===== config.mk =====
export PLATFORM = ihp-sg13g2
export DESIGN_NAME = perceptron_trainer
export DESIGN_NICKNAME = d
export VERILOG_FILES = /design/src/rtl/perceptron_trainer_pkg.sv /design/src/rtl/perceptron_trainer_weight_saturator.sv /design/src/rtl/perceptron_trainer.sv
export SDC_FILE = /design/constraint.sdc
export NUM_CORES = 1
export LEC_CHECK = 0
export ABC_AREA = 1
export BUFFER_PORTS_ARGS = -buffer_cell sg13g2_buf_1
export CAP_MARGIN = 20
export CORE_MARGIN = 17
export CORE_UTILIZATION = 35
export DETAILED_ROUTE_END_ITERATION = 10
export HOLD_SLACK_MARGIN = 0.08
export SETUP_SLACK_MARGIN = 0.1
export SLEW_MARGIN = 30
export SYNTH_ARGS = -nofsm -noshare
export SYNTH_HDL_FRONTEND = slang
export SYNTH_SLANG_ARGS = --single-unit

===== constraint.sdc =====
create_clock -name clk -period 1.6 [get_ports clk]
set_input_delay 0.24 -clock clk [delete_from_list [all_inputs] [get_ports clk]]
set_output_delay 0.24 -clock clk [all_outputs]
set_load 0.02 [all_outputs]

===== src/rtl/perceptron_trainer_pkg.sv =====
// Shared sizing, types and helper functions for the perceptron predictor.
package global_parameters;

  localparam int HIST_LEN     = 32;
  localparam int WEIGHT_WIDTH = 8;
  localparam int NUM_ROWS     = 256;
  localparam int Y_OUT_WIDTH  = 16;
  localparam int THETA        = 75;

  localparam int ROW_IDX_W    = $clog2(NUM_ROWS);
  localparam int WEIGHT_IDX_W = $clog2(HIST_LEN + 1);
  localparam int WT_ADDR_W    = ROW_IDX_W + WEIGHT_IDX_W;

  typedef logic signed [WEIGHT_WIDTH-1:0] weight_t;
  typedef logic signed [Y_OUT_WIDTH-1:0]  y_t;

  // Direction for weight idx: 1 = increment, 0 = decrement.
  // Bias (idx 0) follows the outcome; weight i agrees when hist[i-1] matches it.
  function automatic logic weight_dir(input logic [WEIGHT_IDX_W-1:0] idx,
                                      input logic [HIST_LEN-1:0]     hist,
                                      input logic                    taken);
    logic [HIST_LEN-1:0] sh;
    logic                d;
    sh = hist >> (idx - WEIGHT_IDX_W'(1));
    if (idx == {WEIGHT_IDX_W{1'b0}}) begin
      d = taken;
    end else begin
      d = (sh[0] == taken);
    end
    return d;
  endfunction

endpackage


===== src/rtl/perceptron_trainer_weight_saturator.sv =====
// Combinational +/-1 step on a signed weight, clamped to the weight range.
module weight_saturator
  import global_parameters::*;
(
  input  weight_t w_in,
  input  logic    inc,
  output weight_t w_out
);

  localparam weight_t W_MAX = {1'b0, {(WEIGHT_WIDTH-1){1'b1}}};
  localparam weight_t W_MIN = {1'b1, {(WEIGHT_WIDTH-1){1'b0}}};
  localparam weight_t W_ONE = {{(WEIGHT_WIDTH-1){1'b0}}, 1'b1};

  // Step toward the requested direction, holding at the range limits.
  always_comb begin
    w_out = w_in;
    if (inc) begin
      if (w_in == W_MAX) begin
        w_out = W_MAX;
      end else begin
        w_out = w_in + W_ONE;
      end
    end else begin
      if (w_in == W_MIN) begin
        w_out = W_MIN;
      end else begin
        w_out = w_in - W_ONE;
      end
    end
  end

endmodule


===== src/rtl/perceptron_trainer.sv =====
// Perceptron training engine: decides whether a resolved branch needs
// training and, if so, streams a read-modify-write over its weight row.
module perceptron_trainer
  import global_parameters::*;
(
  input  logic                    clk,
  input  logic                    rst,
  input  logic                    upd_valid,
  output logic                    upd_ready,
  input  logic [Y_OUT_WIDTH-1:0]  upd_y,
  input  logic                    upd_taken,
  input  logic [HIST_LEN-1:0]     upd_hist,
  input  logic [ROW_IDX_W-1:0]    upd_row,
  output logic                    upd_done,
  output logic                    upd_trained,
  output logic                    wt_rd_en,
  output logic [WT_ADDR_W-1:0]    wt_rd_addr,
  input  logic [WEIGHT_WIDTH-1:0] wt_rd_data,
  output logic                    wt_wr_en,
  output logic [WT_ADDR_W-1:0]    wt_wr_addr,
  output logic [WEIGHT_WIDTH-1:0] wt_wr_data
);

  localparam logic [1:0] ST_IDLE = 2'd0;
  localparam logic [1:0] ST_RUN  = 2'd1;
  localparam logic [1:0] ST_DONE = 2'd2;

  localparam logic [Y_OUT_WIDTH:0]    THETA_EXT = (Y_OUT_WIDTH+1)'(THETA);
  localparam logic [WEIGHT_IDX_W-1:0] LAST_IDX  = WEIGHT_IDX_W'(HIST_LEN);
  localparam logic [WEIGHT_IDX_W-1:0] IDX_ONE   = WEIGHT_IDX_W'(1);

  logic [1:0]              state_r;
  logic [HIST_LEN-1:0]     hist_r;
  logic                    taken_r;
  logic [ROW_IDX_W-1:0]    row_r;
  logic [WEIGHT_IDX_W-1:0] rd_idx_r;
  logic                    wr_inc_r;
  logic                    upd_ready_r;
  logic                    upd_done_r;
  logic                    upd_trained_r;
  logic                    rd_en_r;
  logic [WT_ADDR_W-1:0]    rd_addr_r;
  logic                    wr_en_r;
  logic [WT_ADDR_W-1:0]    wr_addr_r;

  logic                    pred_s;
  logic [Y_OUT_WIDTH:0]    y_ext_s;
  logic [Y_OUT_WIDTH:0]    abs_y_s;
  logic                    train_s;
  logic                    accept_s;
  weight_t                 sat_in_s;
  weight_t                 sat_out_s;

  // Training decision from the incoming request; abs taken one bit wider
  // so the most negative y does not overflow.
  always_comb begin
    pred_s  = ~upd_y[Y_OUT_WIDTH-1];
    y_ext_s = {upd_y[Y_OUT_WIDTH-1], upd_y};
    if (y_ext_s[Y_OUT_WIDTH]) begin
      abs_y_s = ~y_ext_s + {{Y_OUT_WIDTH{1'b0}}, 1'b1};
    end else begin
      abs_y_s = y_ext_s;
    end
    train_s  = (pred_s != upd_taken) || (abs_y_s <= THETA_EXT);
    accept_s = upd_valid && upd_ready_r;
  end

  assign sat_in_s = weight_t'(wt_rd_data);

  weight_saturator u_sat (
    .w_in  (sat_in_s),
    .inc   (wr_inc_r),
    .w_out (sat_out_s)
  );

  // Write data follows the read data of the same cycle; forced to zero
  // whenever no write is in flight.
  always_comb begin
    if (wr_en_r) begin
      wt_wr_data = sat_out_s;
    end else begin
      wt_wr_data = {WEIGHT_WIDTH{1'b0}};
    end
  end

  // Control FSM, read pointer and one-cycle-delayed write pipeline.
  always_ff @(posedge clk) begin
    if (rst) begin
      state_r       <= ST_IDLE;
      hist_r        <= {HIST_LEN{1'b0}};
      taken_r       <= 1'b0;
      row_r         <= {ROW_IDX_W{1'b0}};
      rd_idx_r      <= {WEIGHT_IDX_W{1'b0}};
      wr_inc_r      <= 1'b0;
      upd_ready_r   <= 1'b1;
      upd_done_r    <= 1'b0;
      upd_trained_r <= 1'b0;
      rd_en_r       <= 1'b0;
      rd_addr_r     <= {WT_ADDR_W{1'b0}};
      wr_en_r       <= 1'b0;
      wr_addr_r     <= {WT_ADDR_W{1'b0}};
    end else begin
      case (state_r)
        ST_IDLE: begin
          if (accept_s) begin
            hist_r      <= upd_hist;
            taken_r     <= upd_taken;
            row_r       <= upd_row;
            upd_ready_r <= 1'b0;
            if (train_s) begin
              state_r   <= ST_RUN;
              rd_en_r   <= 1'b1;
              rd_idx_r  <= {WEIGHT_IDX_W{1'b0}};
              rd_addr_r <= {upd_row, {WEIGHT_IDX_W{1'b0}}};
            end else begin
              state_r       <= ST_DONE;
              upd_done_r    <= 1'b1;
              upd_trained_r <= 1'b0;
            end
          end else begin
            state_r <= ST_IDLE;
          end
        end
        ST_RUN: begin
          wr_en_r   <= rd_en_r;
          wr_addr_r <= rd_addr_r;
          wr_inc_r  <= weight_dir(rd_idx_r, hist_r, taken_r);
          if (rd_en_r && (rd_idx_r != LAST_IDX)) begin
            rd_idx_r  <= rd_idx_r + IDX_ONE;
            rd_addr_r <= {row_r, rd_idx_r + IDX_ONE};
          end else begin
            rd_en_r <= 1'b0;
          end
          if (wr_en_r && !rd_en_r) begin
            state_r       <= ST_DONE;
            upd_done_r    <= 1'b1;
            upd_trained_r <= 1'b1;
          end else begin
            state_r <= ST_RUN;
          end
        end
        ST_DONE: begin
          state_r       <= ST_IDLE;
          upd_done_r    <= 1'b0;
          upd_trained_r <= 1'b0;
          upd_ready_r   <= 1'b1;
        end
        default: begin
          state_r       <= ST_IDLE;
          upd_ready_r   <= 1'b1;
          upd_done_r    <= 1'b0;
          upd_trained_r <= 1'b0;
          rd_en_r       <= 1'b0;
          wr_en_r       <= 1'b0;
        end
      endcase
    end
  end

  assign upd_ready   = upd_ready_r;
  assign upd_done    = upd_done_r;
  assign upd_trained = upd_trained_r;
  assign wt_rd_en    = rd_en_r;
  assign wt_rd_addr  = rd_addr_r;
  assign wt_wr_en    = wr_en_r;
  assign wt_wr_addr  = wr_addr_r;

endmodule


; ---- Yosys cells after proc, flatten, opt, wreduce, memory -nomap -nowiden
; Index checks and enable logic that the tools add are counted.
[classes]
add_sub_neg = 5
magnitude_cmp = 1
n_eq_ne = 13
n_shift = 1
mux = 32
n_bitwise = 4
n_reduce_logical = 14
[ops]
columns = op, count
row1 = 14-bit 2-to-1 mux, 3
row2 = 8-bit 2-to-1 mux, 4
row3 = 32-bit by 6-bit right shift with 1-bit output, 1
row4 = 14-bit one-hot mux with 2 select lines, 1
row5 = 6-bit 2-to-1 mux, 3
row6 = 17-bit by 1-bit adder with 17-bit output (second input constant), 1
row7 = 17-bit by 7-bit <= comparator with 1-bit output (second input constant), 1
row8 = 17-bit 2-to-1 mux, 1
row9 = 17-bit NOT, 1
row10 = 8-bit equality test (second input constant), 2
row11 = 2-bit != test (second input constant), 6
row12 = 6-bit one-hot mux with 2 select lines, 1
row13 = 1-bit 2-to-1 mux, 10
row14 = 8-bit by 2-bit adder with 8-bit output (second input constant), 1
row15 = 1-bit one-hot mux with 2 select lines, 4
row16 = 4-bit AND reduction, 2
row17 = 8-bit by 2-bit subtractor with 8-bit output (second input constant), 1
row18 = 6-bit by 1-bit adder with 6-bit output (second input constant), 1
row19 = 6-bit zero test, 1
row20 = 2-bit 2-to-1 mux, 3
row21 = 6-bit != test (second input constant), 1
row22 = 6-bit by 1-bit subtractor with 6-bit output (second input constant), 1
row23 = 2-bit one-hot mux with 2 select lines, 1
row24 = 2-bit AND reduction, 2
row25 = 13 further kinds, 17
[totals]
reg_bits = 83
inputBits = 68
out_inout_bits = 41
elab_cells = 83

; ---- Longest topological paths before layout
; Gate-level depths: netlist (run 1).
[logic_depth]
ltp_word = 8
ltp_mapped = 19
mapped_depth_nobuf = 17

; ---- Hierarchy
; Synthesis (run 1) repeated with hierarchy kept, for this count alone.
[hier_totals]
cells_unflattened = 606
area_unflattened_um2 = 8215.2
[by_module_without_submodules]
columns = module, instances, cells_each, area_per_inst_um2, seq_area_each_um2
row1 = perceptron_trainer, 1, 534, 7631.0, 3772.1
row2 = weight_saturator, 1, 72, 584.2, 0.0

; ---- Worst setup path after synthesis (run 1)
; No wires, ideal clock.
[synth_path]
path_type = input to output
from = input wt_rd_data[0]
to = output wt_wr_data[6]
t_arrival_ns = 1.239
t_required_ns = 1.360
path_slack_ns = 0.121
cell_stages = 11
n_path_buf = 0
path_cell_list = nor2_1 > nand2_1 > nor2_1 > inv_1 > nor2_1 > inv_1 > nor2_2 > inv_1 > nor3_1 > nand2_1 > a221oi_1
[synth_via]
elab_chain_len = 4
word_cells_on_any_way = 8
cone_classes = add/sub: 2 / eq/ne: 2 / mux: 4
[synth_lines]
columns = item, line
row1 = start: declaration, perceptron_trainer.sv:18  ; input logic [WEIGHT_WIDTH-1:0] wt_rd_data,
row2 = "8-bit by 2-bit subtractor with 8-bit output, or another cell as far along", perceptron_trainer_weight_saturator.sv:27  ; w_out = w_in - W_ONE;
row3 = 8-bit 2-to-1 mux (on tied branches), "perceptron_trainer_weight_saturator.sv:24, perceptron_trainer_weight_saturator.sv:18"
row4 = 8-bit 2-to-1 mux *, perceptron_trainer_weight_saturator.sv:17  ; if (inc) begin
row5 = 8-bit 2-to-1 mux *, perceptron_trainer.sv:79  ; if (wr_en_r) begin
row6 = end: declaration, perceptron_trainer.sv:21  ; output logic [WEIGHT_WIDTH-1:0] wt_wr_data
; Every way passes the cells marked *; elsewhere a longest branch is shown, timed or not.

; ---- Final worst setup path (run 1)
[layout_path]
from = input wt_rd_data[1]
to = output wt_wr_data[6]
; Same word-level chain as after synthesis.

==> results of run 1 <==
-- through the flow --
stage | hold WS [ns] | total power, W | instances | cell area (sq um) | utilization (%)
floorplan | 0.266 | 0.00388 | 644 | 8560 | -
global placement | 0.277 | 0.00418 | 780 | 9440 | 42.5
detailed placement | 0.281 | 0.00419 | 780 | 9440 | 42.5
CTS | 0.116 | 0.00636 | 803 | 10300 | 46.2
global route | 0.110 | 0.00664 | 813 | 10400 | 47.0
finish | 0.129 | 0.00634 | 813 | 10400 | 47.0
-- area by class of cell --
type	instances	share of cell area (%)
Multi-Input combinational cell	371	32.8
Tie cell	77	5.36
Clock buffer	17	7.18
Inverter	93	5.08
Timing Repair Buffer	175	13.2
Clock inverter	3	0.156
Sequential cell	77	36.2
-- metal layers --
layer,up-vias,part of all wire [%],track usage (%)
Metal5,-,0,0
Metal4,0,1.6,0
Metal3,43,44,10.6
Metal2,1746,54,15.8
Metal1,2313,-,-
-- what timing repair did --
item	CTS	global route
pin swaps	1	15
hold buffers	0	0
endpoints found under the setup margin	6	20
setup buffers	3	10
resized for setup	8	20
gates cloned	0	0
-- critical path, delay by kind of cell --
family / cells / cell delay [ns]
buffers and inverters: 5 / 0.32
and+or+nand+nor: 7 / 0.53
AOI/OAI and AO/OA: 1 / 0.14
-- synth_stat cells --
master	number	area (sq um)
a22oi_1	14	152
buf_4	1	14.5
buf_8	3	70.8
nor3_1	7	63.5
inv_1	89	484
nand2_2	22	240
nand2_1	53	385
dfrbpq_1	77	3770
inv_2	2	14.5
o21ai_1	70	635
nor2_1	49	356
a21oi_1	81	735
nand3_1	22	200
inv_4	2	21.8
tiehi	1	7.26
nand2b_1	2	18.1
buf_1	20	145
nor2_2	28	305
nor3_2	1	16.3
a221oi_1	1	14.5
nor2b_1	4	36.3
xor2_1	3	43.5
nand4_1	4	43.5
buf_16	2	90.7
xnor2_1	7	102
a21oi_2	2	29.0
nand2b_2	1	14.5
-- state kept, by name, summed over array words and instances, names as in the netlist --
name / flops
row_r: 8
wt_rd_en: 1
wr_inc_r: 1
wt_wr_en: 1
upd_ready: 1
hist_r: 32
wt_rd_addr: 9
state_r: 2
upd_trained: 1
taken_r: 1
rd_idx_r: 5
upd_done: 1
wt_wr_addr: 14
-- worst max path at each step --
| stage | cells past startpoint | to | startpoint |
|---|---|---|---|
| after CTS | 13 | wt_wr_data[6] | wt_rd_data[0] |
| after floorplan | 11 | wt_wr_data[6] | wt_rd_data[0] |
| after global routing | 14 | wt_wr_data[3] | wt_rd_data[1] |
| final | 13 | wt_wr_data[6] | wt_rd_data[1] |
| after global placement | 15 | rd_idx_r[1] | upd_y[0] |
| after detailed placement | 15 | rd_idx_r[1] | upd_y[0] |
-- where the power goes --
group          internal, W  switching, W
Clock              0.00150      0.000642
Combinational     0.000385      0.000676
Sequential         0.00301      0.000127
-- cell families (layout without fill, tap and decap cells) --
kind of cell | count (synthesis) | after routing
AND/OR/NAND/NOR | 193 | 193
AO/OA/AOI/OAI | 168 | 168
buffers and inverters | 119 | 288
flip-flops | 77 | 77
XOR/XNOR | 10 | 10
other | 1 | 77
==> run_results.csv, run 1 <==
group,metric,value,unit
grt,groute.usage.overall,6.46,%
die,die_area,0.0343,sq mm
setup_path,slowest_delay,0.14,ns
placement,dp_slack,0.0101,ns
finish,antenna-diode-count,0,
timing,min_period,1.47,ns
finish,nets,880,
synthesis,synth-compound-area-share,19.5,%
setup_path,crit_top_cell,"nor2_2",
timing,drv_fanout,1,
placement,numPortBuffers,108,
finish,mostFrequentLayoutCells,"157 x buf_1, 87 x inv_1, 81 x a21oi_1",
synthesis,syn_area_per_cell,14.1,sq um
grt,grt_pass1_wl,25500,um
grt,grt_pass1_vias,4251,
setup_path,worstPathRequired,1.36,ns
timing,maxSlewHeadroom,92.1,%
setup_path,crit_chain,"buf_16 > nor2_2 > nand2_2 > nor2_2 > inv_2 > nor2_2 > inv_2 > nor2_2 > inv_2 > nor3_2 > nand2_1 > a221oi_1 > buf_2",
finish,drive_above_1_share,13.2,%
synthesis,synth_cell_types,27,
finish,nFillCells,1368,
die,num_rows,39,
routing,drtIter0Drc,191,
routing,drc,0,
clocking,tritoncts,"done",
clocking,clock_latency,0.30,ns
clocking,htree_levels,4,
setup_path,endpoint_kind,"output pin",
routing,drtAntennaViolNets,0,
run_status,run_status,"complete, but fails checks",
timing,fmax,680,MHz
synthesis,synthSimpleGateAreaFrac,20.9,%
placement,hpwl,13100,um
synthesis,synth_comb_area_leader,"simple AND/OR/NAND/NOR gates",
die,tap_cells,0,
min_path,hp-start,"upd_row[6]",
routing,vias_per_cell,5.05,
finish,syn_to_final_growth,30.3,%
synthesis,muxShareOfSynthArea,0,%
job,cap_violations,0,
setup_path,cp-start-kind,"input port",
power_and_ir_drop,peakVddDrop,0.00692,V
timing,worst_slack,0.129,ns
grt,grt_remaining_overflow,0,
setup_path,rr_startpoint,"rd_idx_r[0]",
timing,tightest_slew,0.199,ns
synthesis,ys_ff_latch,77,
timing,finalHoldViolCount,0,
routing,wire_per_inst,20.1,um
synthesis,syn_area,0.00801,sq mm
finish,multi_input_area,0.00342,sq mm
min_path,min_to,"row_r[6]",
routing,drt-total-wl,16400,um
timing,maxSlewViolCount,0,
clocking,cts_buffer_depth,2,
die,initial_core_util,36.0,%
die,die_w,185,um
clocking,numCtsBuffers,17,
die,coreArea,0.0222,sq mm
synthesis,ys_seq_area_share,47.1,%
timing,fin_crit_sh,91.9,%
placement,place.gp.congestion,0.508,
clocking,cts_num_sinks,77,
timing,rsz0062_at_grt,"true",
synthesis,synthXorXnorAreaFrac,1.81,%
setup_path,cp.arrival,1.23,ns
finish,final_common_cell,"buf_1",
setup_path,ff2ff_setup_slack,0.25,ns
die,ios,109,
routing,metal2_length,8820,um
routing,metal4_length,269,um
setup_path,critPathSlowestCell,"a221oi_1",
synthesis,yosysWarnings,1,
routing,dr_total_vias,4102,
min_path,hp-class,"input port to register",
min_path,whs_path_depth,3,
routing,drt_first_pass_iters,4,
clocking,clockRootBuffer,"buf_8",
die,die_h,185,um
run_status,violations,"max-fanout violations",
finish,ff_latch_area,0.00377,sq mm
timing,skew,0.0120,ns
grt,antenna_found_initial,0,
timing,finalSetupTns,0,ns
setup_path,r2r_cells,10,
grt,grt_max_degree,17,
clocking,clkTransAtPathRegs,0.03,ns
synthesis,synthCells,568,
power_and_ir_drop,powerDensity,608,mW/mm^2
power_and_ir_drop,leakage,787,nW
routing,dr_wl_metal3,7270,um
setup_path,worstSetupPathType,"input port to output pin",
setup_path,crit_fanout,3,
timing,setup_violations,0,
setup_path,worstReg2RegEnd,"rd_idx_r[3]",
(Power assumes the default switching activity.)
==> run 2, diff against run 1 <==
--- a/config.mk
+++ b/config.mk
@@ -9,11 +9,11 @@
 export BUFFER_PORTS_ARGS = -buffer_cell sg13g2_buf_1
 export CAP_MARGIN = 20
 export CORE_MARGIN = 17
-export CORE_UTILIZATION = 35
+export CORE_UTILIZATION = 55
 export DETAILED_ROUTE_END_ITERATION = 10
 export HOLD_SLACK_MARGIN = 0.08
+export PLACE_DENSITY = 0.82
 export SETUP_SLACK_MARGIN = 0.1
-export SLEW_MARGIN = 30
 export SYNTH_ARGS = -nofsm -noshare
 export SYNTH_HDL_FRONTEND = slang
 export SYNTH_SLANG_ARGS = --single-unit
==> run 2 against run 1 <==
Compared with the run above:
- the run still ends with max-fanout violations unresolved
- total power down 13%
- die area is 30% lower
- first-iteration DRC count increased by 26%
- critical endpoint unchanged
- largest power group unchanged
- highest routed layer unchanged
==> run_results.csv, run 2 (same netlist as run 1, synthesis figures left out) <==
group,metric,value,unit
timing,tightest_slew,0.211,ns
grt,grt_pass1_vias,4307,
timing,fin_crit_sh,95.9,%
clocking,htree_levels,4,
finish,drive_above_1_share,13.6,%
grt,grt_max_degree,17,
die,num_rows,31,
die,die_area,0.0239,sq mm
timing,worst_slack,0.0658,ns
finish,syn_to_final_growth,28.3,%
routing,drc,0,
clocking,clkTransAtPathRegs,0.03,ns
timing,maxSlewViolCount,0,
grt,antenna_found_initial,0,
finish,multi_input_area,0.00344,sq mm
routing,vias_per_cell,5.31,
timing,finalSetupTns,0,ns
die,coreArea,0.0141,sq mm
die,die_w,155,um
setup_path,worstSetupPathType,"input port to output pin",
clocking,cts_buffer_depth,2,
setup_path,worstPathRequired,1.36,ns
power_and_ir_drop,leakage,289,nW
clocking,tritoncts,"done",
clocking,clock_latency,0.33,ns
finish,mostFrequentLayoutCells,"168 x buf_1, 85 x inv_1, 81 x a21oi_1",
timing,whs,0.100,ns
finish,final_common_cell,"buf_1",
timing,maxSlewHeadroom,91.6,%
placement,hpwl,13200,um
timing,min_period,1.53,ns
routing,drtAntennaViolNets,0,
grt,grt_remaining_overflow,0,
grt,groute.usage.overall,9.63,%
finish,regMostFlops,"hist_r",
job,cap_violations,0,
routing,metal2_length,9310,um
run_status,run_status,"complete, but fails checks",
clocking,numCtsBuffers,17,
grt,grt_pass1_wl,26800,um
routing,dr_total_vias,4416,
routing,drt-total-wl,16800,um
finish,antenna-diode-count,0,
clocking,cts_num_sinks,77,
finish,largest_register_ffs,32,
die,die_h,155,um
min_path,hp-class,"input port to register",
setup_path,crit_fanout,3,
timing,rsz0062_at_grt,"true",
routing,dr_wl_metal3,6560,um
placement,numPortBuffers,108,
finish,nFillCells,686,
timing,drv_fanout,1,
power_and_ir_drop,peakVddDrop,0.0106,V
die,tap_cells,0,
die,initial_core_util,57.0,%
clocking,clockRootBuffer,"buf_4",
finish,nets,898,
routing,metal4_length,878,um
setup_path,endpoint_kind,"output pin",
routing,drtIter0Drc,240,
run_status,violations,"max-fanout violations",
finish,post-route-util,73.0,%
timing,setup_violations,0,
timing,skew,0.00396,ns
setup_path,cp.arrival,1.29,ns
die,ios,109,
timing,finalHoldViolCount,0,
timing,fmax,652,MHz
routing,wire_per_inst,20.2,um
setup_path,cp-start-kind,"input port",
power_and_ir_drop,powerDensity,535,mW/mm^2
placement,place.gp.congestion,0.508,
routing,drt_first_pass_iters,4,
placement,dp_slack,-0.0590,ns
finish,ff_latch_area,0.00377,sq mm
==> run 2: changes by cell type in the layout (fill, tap and decap cells not counted), sizes merged <==
cell	previous run	this run
dlygate4sd3	0	6
buf	192	204
==> run 2: through the flow <==
stage | std cells | power, W | cell area [sq um]
2_1_floorplan | 644 | 0.00388 | 8560
3_3_place_gp | 776 | 0.00414 | 9390
3_5_place_dp | 776 | 0.00418 | 9390
4_1_cts | 804 | 0.00546 | 9970
5_1_grt | 831 | 0.00576 | 10300
6_report | 831 | 0.00550 | 10300
==> run 2: cell type report <==
| class | count | area share [%] |
|---|---|---|
| Clock buffer | 17 | 3.82 |
| Clock inverter | 3 | 0.159 |
| Inverter | 93 | 5.23 |
| Multi-Input combinational cell | 371 | 33.5 |
| Sequential cell | 77 | 36.7 |
| Tie cell | 77 | 5.44 |
| Timing Repair Buffer | 193 | 15.1 |
==> run 2: layer usage <==
layer | vias to the layer above | GRT usage (%) | share of wire, %
Metal5 | - | 0 | 0
Metal2 | 1917 | 26.5 | 56
Metal3 | 147 | 13.5 | 39
Metal1 | 2352 | - | -
Metal4 | 0 | 0.0762 | 5.2
==> run 2: timing repair <==
item,4_1_cts,5_1_grt
hold buffers,5,1
gates resized for setup,16,19
pin swaps,3,20
setup buffers,3,26
setup endpoints to repair,8,23
endpoints found under the hold margin,5,1
==> run 2: final timing paths <==
path,slack [ns],depth (start not counted),end,from
worst min-delay path,0.10,3,row_r[2],upd_row[2]
worst max-delay path,0.07,13,wt_wr_data[6],wt_rd_data[0]
worst max register to register,0.23,9,wt_rd_addr[12],rd_idx_r[1]
worst min register to register,0.29,2,hist_r[23],hist_r[23]
==> run 2: critical path: stages <==
cell,delay (ns)
buf_16,0.06
nor2_2,0.08
nand2_2,0.08
nor2_2,0.08
inv_2,0.04
nor2_2,0.06
inv_2,0.04
nor2_2,0.10
inv_2,0.06
nor3_2,0.11
nand2_1,0.08
a221oi_1,0.14
buf_2,0.14
==> run 2: report_power, final <==
part	internal, W	switching, W
logic	0.000401	0.000697
registers	0.00301	0.000132
clock network	0.000758	0.000500
total	0.00417	0.00133
==> run 3, diff against run 2 <==
--- a/config.mk
+++ b/config.mk
@@ -11,9 +11,10 @@
 export CORE_MARGIN = 17
 export CORE_UTILIZATION = 55
 export DETAILED_ROUTE_END_ITERATION = 10
+export GPL_TIMING_DRIVEN = 0
 export HOLD_SLACK_MARGIN = 0.08
 export PLACE_DENSITY = 0.82
-export SETUP_SLACK_MARGIN = 0.1
+export SETUP_SLACK_MARGIN = 0.3
 export SYNTH_ARGS = -nofsm -noshare
 export SYNTH_HDL_FRONTEND = slang
 export SYNTH_SLANG_ARGS = --single-unit
==> run 3 against run 2 <==
Compared with the run above:
- the run still ends with max-fanout violations unresolved
- maximum frequency increased by 0.95%
- clock power about the same
- global-route usage rose by 1.6 points
- utilization increased by 6.4 points
- via count is 11% higher
- non-clock buffer count grew 43
- design area grew 8.7%
- count of clock-buffer cells in the layout is the same
- worst setup slack better by 0.014 ns
- critical endpoint unchanged
- largest cell class unchanged
==> run_results.csv, run 3 (same netlist as run 1, synthesis figures left out) <==
group,metric,value,unit
routing,dr_total_vias,4883,
routing,vias_per_cell,5.59,
placement,numPortBuffers,106,
routing,drt-total-wl,20800,um
timing,fmax,658,MHz
grt,antenna_found_initial,0,
setup_path,cp-start-kind,"input port",
job,cap_violations,0,
finish,post-route-util,79.4,%
min_path,min_to,"row_r[3]",
finish,largest_register_ffs,32,
clocking,clkTransAtPathRegs,0.03,ns
finish,final_common_cell,"buf_1",
min_path,hp-class,"input port to register",
finish,drive_above_1_share,20.8,%
clocking,clock_latency,0.33,ns
placement,dp_cells,775,
setup_path,slowest_delay,0.14,ns
setup_path,crit_top_cell,"nor2_2",
finish,mostFrequentLayoutCells,"184 x buf_1, 79 x inv_1, 77 x tiehi",
timing,drv_fanout,1,
grt,groute.usage.overall,11.3,%
run_status,run_status,"complete, but fails checks",
setup_path,critPathSlowestCell,"a221oi_1",
routing,wire_per_inst,23.8,um
setup_path,rr_startpoint,"rd_idx_r[0]",
finish,nets,941,
routing,drtIter0Drc,346,
grt,grt_remaining_overflow,0,
routing,drt_first_pass_iters,5,
setup_path,crit_family,"simple AND/OR/NAND/NOR gates",
routing,drc,0,
timing,skew,0.00468,ns
placement,placed_area,0.00956,sq mm
finish,fin_cells,874,
finish,regMostFlops,"hist_r",
timing,fin_crit_sh,95.0,%
setup_path,path_buf_inv,5,
setup_path,crit_start,"wt_rd_data[1]",
setup_path,endpoint_kind,"output pin",
finish,stdcell_area,0.0112,sq mm
setup_path,worstSetupPathType,"input port to output pin",
clocking,clockRootBuffer,"buf_4",
clocking,cts_buffer_depth,2,
die,die_h,155,um
clocking,tritoncts,"done",
min_path,whs_path_depth,3,
timing,finalHoldViolCount,0,
timing,rsz0062_at_grt,"true",
die,die_w,155,um
timing,min_period,1.52,ns
power_and_ir_drop,peakVddDrop,0.00863,V
timing,worst_slack,0.0802,ns
die,coreArea,0.0141,sq mm
placement,dp_slack,-0.318,ns
timing,maxSlewHeadroom,89.2,%
power_and_ir_drop,powerDensity,525,mW/mm^2
setup_path,ff2ff_setup_slack,0.18,ns
timing,setup_violations,0,
timing,maxSlewViolCount,0,
routing,drtAntennaViolNets,0,
setup_path,crit_chain,"buf_16 > nor2_2 > nand2_2 > nor2_2 > inv_2 > nor2_2 > inv_2 > nor2_2 > inv_2 > nor3_2 > nand2_1 > a221oi_1 > buf_2",
placement,place.gp.congestion,0.496,
timing,tightest_slew,0.272,ns
clocking,htree_levels,4,
finish,syn_to_final_growth,39.4,%
setup_path,worstPathRequired,1.36,ns
die,tap_cells,0,
setup_path,r2r_cells,16,
timing,whs,0.0880,ns
clocking,cts_num_sinks,77,
placement,hpwl,14700,um
finish,antenna-diode-count,0,
die,die_area,0.0239,sq mm
setup_path,crit_fanout,3,
grt,grt_pass1_wl,30700,um
min_path,hp-start,"upd_row[3]",
clocking,numCtsBuffers,17,
grt,grt_max_degree,17,
die,initial_core_util,57.0,%
run_status,violations,"max-fanout violations",
power_and_ir_drop,leakage,267,nW
die,num_rows,31,
setup_path,cp.arrival,1.28,ns
die,ios,109,
grt,grt_pass1_vias,4617,
setup_path,worstReg2RegEnd,"wr_inc_r",
run 3: cell count changes in the layout (fill, tap and decap cells not counted), moves of 7 or more:
cell	previous run	this run
nor2_2	33	42
nor2_1	44	35
buf_4	1	8
nand2_2	25	40
inv_2	8	15
buf_8	18	30
nand2_1	50	35
buf_1	168	184
run 3: worst max-delay path by stage:
stage,end,depth (start not counted),slack (ns)
after floorplan,wt_rd_addr[11],16,0.23
after global placement,wt_wr_data[2],10,-0.01
after detailed placement,rd_idx_r[4],18,-0.32
after CTS,wt_wr_data[2],14,0.15
after global routing,wt_wr_data[6],13,-0.008
final,wt_wr_data[6],13,0.08
run 3: layer usage:
| layer | part of all wire, % | wire length, um | global-route usage [%] | vias to the layer above |
|---|---|---|---|---|
| Metal4 | 9.2 | 1910 | 0.934 | 8 |
| Metal1 | - | - | - | 2432 |
| Metal5 | 0.13 | 28 | 0 | - |
| Metal3 | 39 | 8050 | 15.8 | 293 |
| Metal2 | 52 | 10800 | 30.2 | 2150 |
run 3: power breakdown:
part	switching, W	total [W]	internal [W]
combinational	0.000848	0.00145	0.000598
sequential	0.000137	0.00315	0.00301
clock	0.000510	0.00127	0.000759
total	0.00149	0.00586	0.00437
run 3: metrics by stage:
step	total power, W	setup TNS (ns)
floorplan	0.00388	0
global placement	0.00417	-0.0419
detailed placement	0.00426	-4.56
CTS	0.00573	0
global route	0.00611	-0.00805
finish	0.00586	0
run 3: tightest hold or removal path: stages:
cell     delay, ns
buf_1         0.05
inv_1         0.04
a21oi_1       0.05
run 3: area by class of cell:
| cell class | instances | area [sq um] |
|---|---|---|
| multi-input cells | 371 | 3560 |
| plain buffers | 26 | 332 |
| tie cells | 77 | 559 |
| clock buffers | 17 | 392 |
| clock inverters | 3 | 16.3 |
| repair buffers | 210 | 1980 |
| fillers | 583 | 2900 |
| inverters | 93 | 544 |
| flip-flops and latches | 77 | 3780 |
run 3: what timing repair did:
action	CTS	global route
hold buffers	0	2
setup endpoints to repair	65	61
resized for setup	68	46
setup buffers	57	20
pin swaps	27	37
endpoints found under the hold margin	0	2
